## src/rtl/dmem_lsu_ctrl.sv

```systemverilog
// Load/store sequencer between the core memory stage and a byte-addressed, big-lane data memory.
// Sub-word stores are done as read-modify-write; misaligned, illegal or out-of-range requests get err.
module dmem_lsu_ctrl #(
    parameter int ADDR_BITS = 21
) (
    input  logic        clk,
    input  logic        rst_n,
    input  logic        req_valid,
    output logic        req_ready,
    input  logic        req_we,
    input  logic [2:0]  req_funct3,
    input  logic [31:0] req_addr,
    input  logic [31:0] req_wdata,
    output logic        resp_valid,
    input  logic        resp_ready,
    output logic [31:0] resp_rdata,
    output logic        resp_err,
    output logic [31:0] mem_addr,
    output logic        mem_we,
    output logic [31:0] mem_wdata,
    input  logic [31:0] mem_rdata
);

    // Handshakes: a request transfers on a rising edge with req_valid && req_ready;
    // a response transfers on a rising edge with resp_valid && resp_ready.
    typedef enum logic [1:0] {
        IDLE = 2'd0,
        RD   = 2'd1,
        WR   = 2'd2,
        RESP = 2'd3
    } state_t;

    state_t                 state;
    state_t                 state_next;
    logic                   lat_we;
    logic [2:0]             lat_f3;
    logic [ADDR_BITS-1:0]   lat_addr;
    logic [31:0]            lat_wdata;
    logic [31:0]            old_word;
    logic [31:0]            rdata_q;
    logic                   err_q;
    logic [31:0]            store_word;
    logic                   req_fire;
    logic                   req_err;
    logic                   req_misalign;
    logic                   req_bad_f3;
    logic                   req_oor;

    // Memory lane 31:24 holds the byte at the addressed location.
    function automatic logic [31:0] load_extract(input logic [2:0] f3, input logic [31:0] m);
        case (f3)
            3'd0:    return {{24{m[31]}}, m[31:24]};
            3'd1:    return {{16{m[23]}}, m[23:16], m[31:24]};
            3'd2:    return {m[7:0], m[15:8], m[23:16], m[31:24]};
            3'd4:    return {24'd0, m[31:24]};
            3'd5:    return {16'd0, m[23:16], m[31:24]};
            default: return 32'd0;
        endcase
    endfunction

    always_comb begin
        req_oor    = |req_addr[31:ADDR_BITS];
        req_bad_f3 = (req_funct3 == 3'd3) || (req_funct3 == 3'd6) || (req_funct3 == 3'd7)
                     || (req_we && (req_funct3 > 3'd2));
        case (req_funct3[1:0])
            2'd1:    req_misalign = req_addr[0];
            2'd2:    req_misalign = |req_addr[1:0];
            default: req_misalign = 1'b0;
        endcase
        req_err  = req_oor || req_bad_f3 || req_misalign;
        req_fire = (state == IDLE) && req_valid;
    end

    always_comb begin
        case (lat_f3[1:0])
            2'd0:    store_word = {lat_wdata[7:0], old_word[23:0]};
            2'd1:    store_word = {lat_wdata[7:0], lat_wdata[15:8], old_word[15:0]};
            default: store_word = {lat_wdata[7:0], lat_wdata[15:8], lat_wdata[23:16], lat_wdata[31:24]};
        endcase
    end

    always_ff @(posedge clk) begin
        if (!rst_n) begin
            state <= IDLE;
        end else begin
            state <= state_next;
        end
    end

    always_comb begin
        state_next = state;
        case (state)
            IDLE: begin
                if (req_valid) begin
                    if (req_err)                      state_next = RESP;
                    else if (req_we && req_funct3 == 3'd2) state_next = WR;
                    else                              state_next = RD;
                end
            end
            RD:      state_next = lat_we ? WR : RESP;
            WR:      state_next = RESP;
            RESP:    state_next = resp_ready ? IDLE : RESP;
            default: state_next = IDLE;
        endcase
    end

    always_ff @(posedge clk) begin
        if (!rst_n) begin
            lat_we    <= 1'b0;
            lat_f3    <= 3'd0;
            lat_addr  <= '0;
            lat_wdata <= 32'd0;
            old_word  <= 32'd0;
            rdata_q   <= 32'd0;
            err_q     <= 1'b0;
        end else begin
            if (req_fire) begin
                lat_we    <= req_we;
                lat_f3    <= req_funct3;
                lat_addr  <= req_addr[ADDR_BITS-1:0];
                lat_wdata <= req_wdata;
                err_q     <= req_err;
                rdata_q   <= 32'd0;
            end
            if (state == RD) begin
                old_word <= mem_rdata;
                if (!lat_we) rdata_q <= load_extract(lat_f3, mem_rdata);
            end
        end
    end

    always_comb begin
        req_ready  = (state == IDLE);
        resp_valid = (state == RESP);
        mem_we     = (state == WR);
        mem_addr   = {{(32-ADDR_BITS){1'b0}}, lat_addr};
        mem_wdata  = store_word;
        resp_rdata = rdata_q;
        resp_err   = err_q;
    end

endmodule

```

## config.mk

```make
export PLATFORM = ihp-sg13g2
export DESIGN_NAME = dmem_lsu_ctrl
export DESIGN_NICKNAME = d
export VERILOG_FILES = /design/src/rtl/dmem_lsu_ctrl.sv
export SDC_FILE = /design/constraint.sdc
export NUM_CORES = 1
export LEC_CHECK = 0
export ABC_AREA = 0
export BUFFER_PORTS_ARGS = -buffer_cell sg13g2_buf_2
export CELL_PAD_IN_SITES_DETAIL_PLACEMENT = 0
export CELL_PAD_IN_SITES_GLOBAL_PLACEMENT = 1
export CORE_UTILIZATION = 35
export CTS_CLUSTER_SIZE = 7
export DETAILED_ROUTE_END_ITERATION = 16
export HOLD_SLACK_MARGIN = 0.02
export PLACE_DENSITY = 0.75
export SLEW_MARGIN = 20
export SYNTH_ARGS = -nofsm -noshare
export SYNTH_HDL_FRONTEND = slang
export SYNTH_SLANG_ARGS = --single-unit
```

## constraint.sdc

```tcl
create_clock -name clk -period 1 [get_ports clk]
set_input_delay 0.1 -clock clk [delete_from_list [all_inputs] [get_ports clk]]
set_output_delay 0.1 -clock clk [all_outputs]
set_load 0.02 [all_outputs]
```

**Word level (Yosys, flattened, before mapping)**

Cells that the tools add are included.

- Add/subtract/negate cells: 0
- Multiply operators: 0
- Divide/modulo/power cells: 0
- Magnitude comparators: 1
- Equal/unequal tests: 15
- Shift operators: 0
- Muxes and demuxes: 12
- Bitwise logic cells: 0
- Reductions and logical operators: 13

Operator list:

| cell | count |
|---|---|
| $pmux 32 s5 | 1 |
| $mux 32 | 3 |
| $pmux 24 s2 | 1 |
| $eq 3x3->1 const B | 4 |
| $reduce_or 11->1 | 1 |
| $eq 3x2->1 const B | 3 |
| $mux 2 | 4 |
| $pmux 2 s4 | 1 |
| $eq 2x1->1 const B | 3 |
| $eq 2x2->1 const B | 3 |
| $logic_or 1x1->1 | 5 |
| $logic_not 2->1 | 2 |
| $eq 3x1->1 const B | 1 |
| $gt 3x2->1 const B | 1 |
| $logic_and 1x1->1 | 3 |
| $logic_not 3->1 | 1 |
| $ne 2x2->1 const B | 1 |
| $pmux 1 s2 | 1 |
| $reduce_or 2->1 | 1 |
| $mux 1 | 1 |

- Bits in registers: 116
- Bits in latches: 0
- RAM bits: 0
- ROM bits: 0
- Output and inout bits: 100
- Memories: 0

**Longest topological paths before layout**

Gate-level depths: netlist (run 1).

- Depth in word-level cells: 9
- Mapped depth: 8

**Worst setup path before layout (run 1)**

OpenSTA, ideal clock, no wires.

- Path type: reg-to-reg
- Start: reg state[0]
- End: reg rdata_q[21] (netlist: resp_rdata[21])
- Library setup time: 0.138 ns
- Data arrival time: 0.822 ns
- Required time: 0.862 ns
- Slack: 0.040 ns
- Cell stages (with the launch flop): 8
- Buffers on the path: 3
- Cell sequence: dfrbpq_1 > nor2b_2 > buf_8 > nand2_2 > buf_4 > a21oi_2 > buf_8 > a221oi_1

- Longest elaborated chain between the ends: 5
- Elaborated cells between the ends (all ways): 6

RTL lines:

| element | RTL line | RTL |
|---|---|---|
| from (decl) | 33 | `state_t state;` |
| from (signal assigned) | 86 | `state <= state_next;` |
| $logic_not 2->1 | 71 | `req_fire = (state == IDLE) && req_valid;` |
| $logic_and 1x1->1 | 71 |  |
| $mux 32 | 117 | `if (req_fire) begin` |
| $mux 32 | 127 | `if (!lat_we) rdata_q <= load_extract(lat_f3, mem_rdata);` |
| $mux 32 (*) | 125 | `if (state == RD) begin` |
| to (signal assigned) | 127 |  |
| to (decl) | 40 | `logic [31:0] rdata_q;` |

Every way passes the cells marked *; elsewhere a longest branch is shown, timed or not.
A chain may end at the register's enable or synchronous reset.

**Worst setup path in the final report (run 1)**

- Start: reg lat_f3[1]
- End: out mem_wdata[4]

- Longest elaborated chain between the ends: 2
- Elaborated cells between the ends (all ways): 3

RTL lines:

| element | RTL line | RTL |
|---|---|---|
| from (decl) | 36 | `logic [2:0] lat_f3;` |
| from (signal assigned) | 119 | `lat_f3 <= req_funct3;` |
| $eq 2x1->1 / $logic_not 2->1 (equally long branches) | 75 | `case (lat_f3[1:0])` |
| $pmux 24 s2 (*) | 75 |  |
| to (decl) | 20 | `output logic [31:0] mem_wdata,` |

Marks and branches as above.

==> impl_results.md, run 1 <==
* Avg WL per Cell at 25.3 um
* DRC viols at 0
* Rows at between 40 and 50
* RSZ-0062 raised after global routing: yes
* R2R setup slack at -90 ps
* Post-DRT Antenna Nets at 0
* Buf/Inv on CP at 3
* CP Capture Type: output pin
* Synth warn at 1
* Clock Latency Late Sink at 370 ps
* Largest cells by area after synthesis: dfrbpq_1 56%, nand2_1 13%, a21oi_1 7.7%
* Hold crit path type: in2reg
* Period Utilization, post-route at 113%
* Total GRT Usage at 8.45%
* Final hold vios at 0
* Share of layout cells above drive strength 1 at 43.7%
* CP peak stage delay at about 210 ps
* Max_cap viols at 0
* Max-fanout violation count at 1
* Hold depth at 5
* Synth unique cells at 28
* Clk root buf: buf_8
* WP data arrival at roughly 1000 ps
* Core ar. at about 28000 um^2
* # setup viols final at 53
* Most common cell after layout, fill and taps aside: buf_2
* R2R depth at 7
* Post-Syn Instances at slightly below 600
* Slew @ Worst Pin at 205 ps
* Total power at ~18 mW
* Chip width at between 200 and 250 um
* Largest area contributor in the netlist: dfrbpq_1
* Status: finished, violations left
* LEAKAGE at roughly 820 nW
* Inserted Clock Buffers at 49
* Clock Path Buffers at 3
* Worst Setup Start Kind: register
* Clk sinks at roughly 120
* Metal3 routed WL at around 12000 um
* Crit. path cell count at 4
* Area of the die at 41900 um^2
* Vias per Instance at between 4 and 5
* Cell Area, Synth at 10100 um^2
* CP max stage cell: dfrbpq_2
* Reg clk slew, reported paths at 20 ps
* Clock skew at just over 10 ps
* DRT Pass-1 Iters at 4
* Die Ht at roughly 200 um
* Failing checks: fanout limit, setup timing
* Synthesis-stage register bit count at about 120
* Placer Congestion at ~0.59
* Yosys top cell area share at between 50% and 60%
* Sequential fraction of the synthesis area at between 50% and 60%
* Largest net degree at the start of global routing at 17
* CP cell instances: buf_8 > buf_16 > mux2_2 > buf_8
* Syn_area_per_cell at between 15 and 20 um^2
* Slew Viols, Final at 0
* Layout area overhead at 79.3%
* Crit path max-delay family: buffers and inverters
* Most frequent CP cell: buf_8
* Post-DP HPWL at between 15000 and 20000 um
* Well Taps at 0
* First-pass GRT wire length at 40100 um
* Initial Utilization at a little over a third
* Fmax at slightly below 900 MHz
* IO Count at ~200
* Vias in the first global route at ~5800
* Post-Layout Inst Area at approximately 18000 um^2
* PD cells at around 970 nW/um^2
* Net count, final at ~1200
* Wl on Metal2 at 15300 um
* GRT overflow at 0
* Port bufs at 192
* Final min period at roughly 1100 ps
* CTS tree: done
* Placed Area at approximately 13000 um^2
* Max FO, Critical Path at 8
* Ant diodes at 0
* Setup ws final at -127 ps
* Post-Route WL at about 28000 um
* DR WL Metal4 at around 170 um
* Leading cell types in the layout, fill and taps excluded: 198 x buf_2, 116 x tiehi, 113 x dfrbpq_1, 95 x nand2_2
* DRT iter0 DRCs at 180
* Rel. slew slack at between 90 and 100%
* CP Data Required Time at ~900 ps
* CP Class: reg2out
* Via Count at 5394
* Peak supply drop at roughly 24 mV
* H-tree levels at 5
* Initial antenna violation count at 0
* Layout Utilization at roughly 64%
## what timing repair did
action                     in CTS  in global routing
setup buffers                  13                 18
hold buffers                   92                  0
setup endpoints to repair     104                128
hold endpoints to repair      116                  0
pin swaps                      10                 99
resized for setup              56                225
## layer usage
metal   track usage, %  up-vias  share of wire, %
Metal1               -     2941                 -
Metal2            20.5     2420                55
Metal3            13.9       33                44
Metal4               0        0              0.60
Metal5               0        -                 0
## power by group
group / switching (mW) / internal (mW)
registers: 0.211 / 7.02
logic: 1.63 / 2.08
clock network: 1.89 / 4.77
## worst reg2reg max path, stage delays in order, from the launching register on
cell      delay (ps)
dfrbpq_2         190
buf_2             80
nor2b_2           90
nand2_2          120
buf_4            110
buf_8             70
buf_8             80
a221oi_1         190
## final cells by class
| type | instances | area, um^2 |
|---|---|---|
| Multi-Input combinational cell | 396 | 4280 |
| Clock buffer | 49 | 1500 |
| Timing Repair Buffer | 394 | 5590 |
| Sequential cell | 116 | 5690 |
| Fill cell | 1385 | 10100 |
| Tie cell | 127 | 922 |
| Clock inverter | 12 | 65.3 |
| Inverter | 5 | 41.7 |
## flip-flops by register name, indices dropped and copies added, names as in the netlist
signal      flops
lat_addr       21
state           2
lat_f3          3
old_word       24
lat_wdata      32
resp_err        1
lat_we          1
resp_rdata     32
## Yosys cell counts
cell type	number
a21oi_1	86
a21oi_2	2
a221oi_1	25
a22oi_1	10
and2_1	2
and3_1	1
buf_1	38
buf_2	13
buf_4	9
buf_8	8
dfrbpq_1	116
inv_1	4
inv_4	1
mux2_1	26
nand2_1	186
nand2_2	1
nand2b_1	26
nand4_1	1
nor2_1	13
nor2_2	1
nor2b_1	3
nor2b_2	1
nor3_1	1
nor4_1	2
o21ai_1	7
or2_1	2
tiehi	1
tielo	1
## path summary, 6_finish.rpt
kind | from | endpoint
min | req_addr[24] | resp_err$_SDFFE_PN0P_
max | lat_f3[1]$_SDFFE_PN0P_ | mem_wdata[4]
min reg2reg | lat_wdata[31]$_SDFFE_PN0P_ | lat_wdata[31]$_SDFFE_PN0P_
max reg2reg | state[1]$_SDFFE_PN0P_ | resp_rdata[15]$_SDFF_PN0_
## through the flow
step           setup TNS, ps  hold slack (ps)  instances  worst slack [ps]
6_report               -3230             82.0       1099              -127
5_1_grt                -7540             94.1       1099              -187
4_1_cts                -3500             50.1       1082              -160
3_5_place_dp           -2240              274        917              -169
3_3_place_gp           -8.52              266        916             -6.41
2_1_floorplan              0              180        712              39.7
## cells by family (layout without fill, tap and decap cells)
family	count (synthesis)	count (layout)	synth area share, %
AND/OR/NAND/NOR	240	240	18.2
AO/OA/AOI/OAI	130	130	13.3
flip-flops	116	116	56.3
buffers and inverters	73	460	7.39
multiplexers	26	26	4.67
other	2	127	0.144
(Power assumes the default switching activity.)
==> run 2, diff against run 1 <==
==> constraint.sdc (replaced) <==
create_clock -name clk -period 1 [get_ports clk]
set_input_delay 0.1 -clock clk [delete_from_list [all_inputs] [get_ports clk]]
set_output_delay 0.1 -clock clk [all_outputs]
set_load 0.05 [all_outputs]
==> impl_results.md, run 2 (synthesis gave the netlist of run 1 again) <==
* Max-fanout violation count at 1 (unchanged)
* WHS at 96.4 ps (was 82.0 ps)
* Area of the die at 41900 um^2 (unchanged)
* Crit path max-delay family: buffers and inverters (unchanged)
* Slew @ Worst Pin at 178 ps (was 205 ps)
* CP peak stage delay at 220 ps (was 210 ps)
* Clk root buf: buf_8 (unchanged)
* Post-DRT Antenna Nets at 0 (unchanged)
* Ant diodes at 0 (unchanged)
* LEAKAGE at 862 nW (was 815 nW)
* # setup viols final at 26 (was 53)
* Inst Count DP at 915 (was 917)
* Vias in the first global route at 5724 (was 5759)
* RSZ-0062 raised after global routing: yes (unchanged)
* Non-filler instance count after layout at 1086 (was 1099)
* Leading cell types in the layout, fill and taps excluded: 187 x buf_2, 173 x nand2_1, 116 x tiehi, 112 x dfrbpq_1, 92 x dlygate4sd3_1 (was 198 x buf_2, 116 x tiehi, 113 x dfrbpq_1, 95 x nand2_2)
* IO Count at 204 (unchanged)
* R2R setup slack at -20 ps (was -90 ps)
* Slew Viols, Final at 0 (unchanged)
* Clock Path Buffers at 3 (unchanged)
* Port bufs at 192 (unchanged)
* Initial Utilization at 35.8% (unchanged)
* Rows at 44 (unchanged)
* GRT overflow at 0 (unchanged)
* Fmax at 862 MHz (was 887 MHz)
* Worst Setup Start Kind: register (unchanged)
* Share of layout cells above drive strength 1 at 31.2% (was 43.7%)
* H-tree levels at 5 (unchanged)
* Hold crit path type: in2reg (unchanged)
* Via Count at 5371 (was 5394)
* DRT Pass-1 Iters at 4 (unchanged)
* WP data arrival at 1060 ps (was 1030 ps)
* Clock skew at 3.98 ps (was 10.4 ps)
* Status: finished, violations left (unchanged)
* CP cell instances: buf_8 > buf_16 > mux2_2 > buf_8 (unchanged)
* Failing checks: fanout limit, setup timing (unchanged)
* Most common cell after layout, fill and taps aside: buf_2 (unchanged)
* Post-Route WL at 26200 um (was 27800 um)
* Largest net degree at the start of global routing at 17 (unchanged)
* Final min period at 1160 ps (was 1130 ps)
* Buf/Inv on CP at 3 (unchanged)
* Placer Congestion at 0.583 (was 0.588)
* Chip width at 205 um (unchanged)
* CP Class: reg2out (unchanged)
* CP Capture Type: output pin (unchanged)
* Post-Place Worst Slack at -45.6 ps (was -169 ps)
* CP Data Required Time at 900 ps (about the same)
* Clk sinks at 116 (unchanged)
* Period Utilization, post-route at 116% (was 113%)
* Avg WL per Cell at 24.2 um (was 25.3 um)
* Core ar. at 28200 um^2 (unchanged)
* Fillers at 1472 (was 1385)
* Well Taps at 0 (unchanged)
* First-pass GRT wire length at 39700 um (was 40100 um)
* Clock Latency Late Sink at 370 ps (about the same)
* Reg clk slew, reported paths at 20 ps (about the same)
* Total power at 17.4 mW (was 17.6 mW)
* Setup ws final at -160 ps (was -127 ps)
* Die Ht at 205 um (unchanged)
* Total GRT Usage at 8.29% (was 8.45%)
* Final hold vios at 0 (unchanged)
* CP max stage cell: dfrbpq_2 (unchanged)
* Inserted Clock Buffers at 49 (unchanged)
* Layout area overhead at 66.6% (was 79.3%)
* PD cells at 1040 nW/um^2 (was 973 nW/um^2)
* Post-DP HPWL at 19400 um (about the same)
* Rel. slew slack at 92.9% (was 91.8%)
* DRC viols at 0 (unchanged)
* Vias per Instance at 4.95 (was 4.91)
* Initial antenna violation count at 0 (unchanged)
* CTS tree: done (unchanged)
* Max_cap viols at 0 (unchanged)
* DRT iter0 DRCs at 173 (was 180)
* Net count, final at 1180 (was 1193)
* Peak supply drop at 132 mV (was 24.1 mV)
* Max FO, Critical Path at 8 (unchanged)
* Most frequent CP cell: buf_8 (unchanged)
run 2: cell type report:
| type | count | area (um^2) | area share, % |
|---|---|---|---|
| tie | 127 | 922 | 5.48 |
| inverter | 5 | 38.1 | 0.227 |
| clock buffer | 49 | 1500 | 8.95 |
| multi-input combinational | 396 | 3760 | 22.3 |
| sequential | 116 | 5690 | 33.8 |
| timing repair buffer | 381 | 4840 | 28.8 |
| clock inverter | 12 | 65.3 | 0.388 |
run 2: per-layer routing:
metal	global-route usage [%]	vias to the layer above	wire, um
Metal1	-	2925	-
Metal2	20.0	2386	13900
Metal3	13.8	60	12000
Metal4	0.0530	0	311
Metal5	0	-	0
run 2: per-stage QoR:
step                      TNS, ps  util [%]  area [um^2]
after floorplan                 0         -        11000
after global placement       -363      46.1        13000
after detailed placement    -1020      46.1        13000
after CTS                   -3670      58.3        16400
after global routing        -6320      59.7        16800
final                       -3280      59.7        16800
run 2: final timing paths:
check / startpoint / end / depth (start not counted)
worst max-delay path: lat_f3[1]$_SDFFE_PN0P_ / mem_wdata[4] / 4
worst min-delay path: req_addr[21] / state[0]$_SDFFE_PN0P_ / 5
worst max register to register: lat_f3[1]$_SDFFE_PN0P_ / resp_rdata[18]$_SDFF_PN0_ / 5
worst min register to register: lat_wdata[12]$_SDFFE_PN0P_ / lat_wdata[12]$_SDFFE_PN0P_ / 2
run 2: what timing repair did:
item	in CTS	in global routing
hold endpoints to repair	116	0
setup buffers	7	11
hold buffers	92	0
resized for setup	53	65
cloned	0	0
pin swaps	3	19
endpoints found under the setup margin	93	107
run 2: worst reg2reg max path: stages, from the launching register on:
cell and delay, ps:
dfrbpq_2 220, buf_1 150, and2_1 150, buf_2 140
nand2_1 90, a221oi_1 130
run 2: report_power, final:
| part | internal (mW) | total, mW | switching, mW |
|---|---|---|---|
| combinational | 1.63 | 3.56 | 1.94 |
| clock | 4.77 | 6.64 | 1.87 |
| sequential | 7.02 | 7.21 | 0.188 |
| total | 13.4 | 17.4 | 4.00 |
==> run 3, diff against run 2 <==
--- a/config.mk
+++ b/config.mk
@@ -6,15 +6,16 @@
 export NUM_CORES = 1
 export LEC_CHECK = 0
 export ABC_AREA = 0
-export BUFFER_PORTS_ARGS = -buffer_cell sg13g2_buf_2
 export CELL_PAD_IN_SITES_DETAIL_PLACEMENT = 0
 export CELL_PAD_IN_SITES_GLOBAL_PLACEMENT = 1
 export CORE_UTILIZATION = 35
 export CTS_CLUSTER_SIZE = 7
 export DETAILED_ROUTE_END_ITERATION = 16
+export DONT_BUFFER_PORTS = 1
 export HOLD_SLACK_MARGIN = 0.02
-export PLACE_DENSITY = 0.75
+export PLACE_DENSITY = 0.63
 export SLEW_MARGIN = 20
 export SYNTH_ARGS = -nofsm -noshare
 export SYNTH_HDL_FRONTEND = slang
 export SYNTH_SLANG_ARGS = --single-unit
+export TNS_END_PERCENT = 5
==> impl_results.md, run 3 (synthesis gave the netlist of run 1 again) <==
* Status: finished, violations left (unchanged)
* Failing checks: fanout limit, setup timing (unchanged)
* Clk sinks at 116 (unchanged)
* Via Count at 5001 (was 5371)
* Inserted Clock Buffers at 49 (unchanged)
* PD cells at 1090 nW/um^2 (was 1040 nW/um^2)
* Rel. slew slack at 90.0% (was 92.9%)
* Ant diodes at 0 (unchanged)
* Crit path max-delay family: flip-flops (was buffers and inverters)
* Setup TNS at -3130 ps (was -3280 ps)
* CP Capture Type: output pin (unchanged)
* Setup ws final at -164 ps (was -160 ps)
* Final hold vios at 0 (unchanged)
* Peak supply drop at 19.8 mV (was 132 mV)
* CP cell instances: nor2_2 > buf_8 > mux2_1 > buf_8 (was buf_8 > buf_16 > mux2_2 > buf_8)
* GRT overflow at 0 (unchanged)
* Final min period at 1160 ps (about the same)
* Post-DRT Antenna Nets at 0 (unchanged)
* Chip width at 205 um (unchanged)
* Layout area overhead at 55.9% (was 66.6%)
* Clock Latency Late Sink at 370 ps (about the same)
* Reg-to-Reg End: resp_rdata[12]$_SDFF_PN0_ (was resp_rdata[18]$_SDFF_PN0_)
* Clock power share at 38.8% (was 38.1%)
* CP Data Required Time at 900 ps (about the same)
* First-pass GRT wire length at 38600 um (was 39700 um)
* Post-DP HPWL at 19400 um (about the same)
* Clk root buf: buf_8 (unchanged)
* Largest net degree at the start of global routing at 17 (unchanged)
* Reg clk slew, reported paths at 20 ps (about the same)
* Fmax at 859 MHz (was 862 MHz)
* Inst Count DP at 812 (was 915)
* IO Count at 204 (unchanged)
* Max-fanout violation count at 1 (unchanged)
* Well Taps at 0 (unchanged)
* R2R setup slack at -10 ps (was -20 ps)
* Area of the die at 41900 um^2 (unchanged)
* Hold crit path type: in2reg (unchanged)
* Net count, final at 1074 (was 1180)
* Max FO, Critical Path at 8 (unchanged)
* Avg WL per Cell at 25.8 um (was 24.2 um)
* R2R depth at 5 (unchanged)
* Port bufs at 0 (was 192)
* Die Ht at 205 um (unchanged)
* H-tree levels at 5 (unchanged)
* Clock skew at 5.55 ps (was 3.98 ps)
* Placer Congestion at 0.627 (was 0.583)
* Share of layout cells above drive strength 1 at 14.7% (was 31.2%)
* CTS tree: done (unchanged)
* Setup crit end: mem_wdata[19] (was mem_wdata[4])
* DRC viols at 0 (unchanged)
* Power share of the combinational group at 19.0% (was 20.5%)
* Worst Setup Start Kind: register (unchanged)
* Buf/Inv on CP at 2 (was 3)
* CP max stage cell: dfrbpq_2 (unchanged)
* WP data arrival at 1060 ps (about the same)
* RSZ-0062 raised after global routing: yes (unchanged)
* CP startpoint: lat_f3[1]$_SDFFE_PN0P_ (unchanged)
* Vias in the first global route at 5491 (was 5724)
* Max_cap viols at 0 (unchanged)
* CP Class: reg2out (unchanged)
* Most common cell after layout, fill and taps aside: nand2_1 (was buf_2)
* Non-filler instance count after layout at 980 (was 1086)
* Post-Place Worst Slack at -54.0 ps (was -45.6 ps)
* P_int at 13.2 mW (was 13.4 mW)
* Leading cell types in the layout, fill and taps excluded: 184 x nand2_1, 116 x tiehi, 112 x dfrbpq_1, 103 x dlygate4sd3_1, 96 x buf_1 (was 187 x buf_2, 173 x nand2_1, 116 x tiehi, 112 x dfrbpq_1, 92 x dlygate4sd3_1)
* DRT Pass-1 Iters at 4 (unchanged)
* Rows at 44 (unchanged)
* Sw Share at 22.8% (was 23.0%)
* CP peak stage delay at 220 ps (about the same)
* Slew Viols, Final at 0 (unchanged)
* Crit. path cell count at 4 (unchanged)
* # setup viols final at 31 (was 26)
* Sequential share of power at 42.2% (was 41.4%)
* Most frequent CP cell: buf_8 (unchanged)
* Period Utilization, post-route at 116% (about the same)
* Post-Route WL at 25300 um (was 26200 um)
* Reg2reg start: state[0]$_SDFFE_PN0P_ (was lat_f3[1]$_SDFFE_PN0P_)
* Vias per Instance at 5.10 (was 4.95)
* Slew @ Worst Pin at 252 ps (was 178 ps)
* Total GRT Usage at 8.15% (was 8.29%)
* Core ar. at 28200 um^2 (unchanged)
* DRT iter0 DRCs at 204 (was 173)
* LEAKAGE at 917 nW (was 862 nW)
* Initial Utilization at 35.8% (unchanged)
* Psw at 3.90 mW (was 4.00 mW)
* Initial antenna violation count at 0 (unchanged)
* Clock Path Buffers at 3 (unchanged)
-- run 3: cell types whose count changed in the layout (fill, tap and decap cells not counted), moves of 4 or more --
cell | before | now
buf_4 | 28 | 10
dlygate4sd3_1 | 92 | 103
buf_1 | 38 | 96
a21oi_2 | 10 | 4
nand2_2 | 14 | 3
nand2_1 | 173 | 184
a21oi_1 | 78 | 84
buf_2 | 187 | 18
buf_8 | 64 | 80
buf_16 | 21 | 17
-- run 3: worst reg2reg max path, stage delays in order, from the launching register on --
cell,delay [ps]
dfrbpq_2,190
nor2b_2,170
nand2_2,100
buf_8,110
a21oi_2,190
a221oi_1,130
-- run 3: per-stage QoR --
| step | util, % | cell area, um^2 | hold slack, ps | power, mW |
|---|---|---|---|---|
| floorplan | - | 11000 | 180 | 9.17 |
| global placement | 43.2 | 12200 | 187 | 10.0 |
| detailed placement | 43.2 | 12200 | 191 | 10.1 |
| CTS | 55.3 | 15600 | 32.2 | 17.1 |
| global route | 55.8 | 15700 | 60.7 | 17.7 |
| finish | 55.8 | 15700 | 65.0 | 17.1 |
-- run 3: worst min path at each step --
stage,startpoint,endpoint,cells past startpoint
3_3_place_gp,resp_ready,state[1]$_SDFFE_PN0P_,1
2_1_floorplan,resp_ready,state[1]$_SDFFE_PN0P_,1
5_1_grt,req_valid,resp_rdata[5]$_SDFF_PN0_,4
4_1_cts,req_funct3[1],resp_err$_SDFFE_PN0P_,4
6_report,req_funct3[1],resp_err$_SDFFE_PN0P_,4
3_5_place_dp,resp_ready,state[1]$_SDFFE_PN0P_,1
-- run 3: power groups by stage --
stage / Combinational (mW) / Sequential [mW] / Clock, mW
final: 3.25 / 7.21 / 6.62
after global routing: 3.48 / 7.25 / 6.98
after CTS: 3.16 / 7.21 / 6.72
after detailed placement: 2.82 / 7.25 / 0
after global placement: 2.79 / 7.23 / 0
after floorplan: 1.50 / 7.66 / 0
-- run 3: final cells by class --
type	instances	area (um^2)
multi-input cells	396	3680
flip-flops and latches	116	5690
inverters	5	32.7
tie cells	127	922
fillers	1514	12400
clock buffers	49	1500
repair buffers	275	3840
clock inverters	12	65.3
-- run 3: per-layer routing --
layer   up-vias  global-route usage, %  routed length, um
Metal1     2702                      -                  -
Metal2     2258                   19.3              13000
Metal3       37                   13.8              12100
Metal4        4                      0                199
Metal5        -                      0                 12
-- run 3: timing repair --
item / in CTS / in global routing
pin swaps: 4 / 5
hold endpoints to repair: 116 / 0
setup buffers: 3 / 1
resized for setup: 25 / 32
endpoints found under the setup margin: 87 / 135
hold buffers: 103 / 0
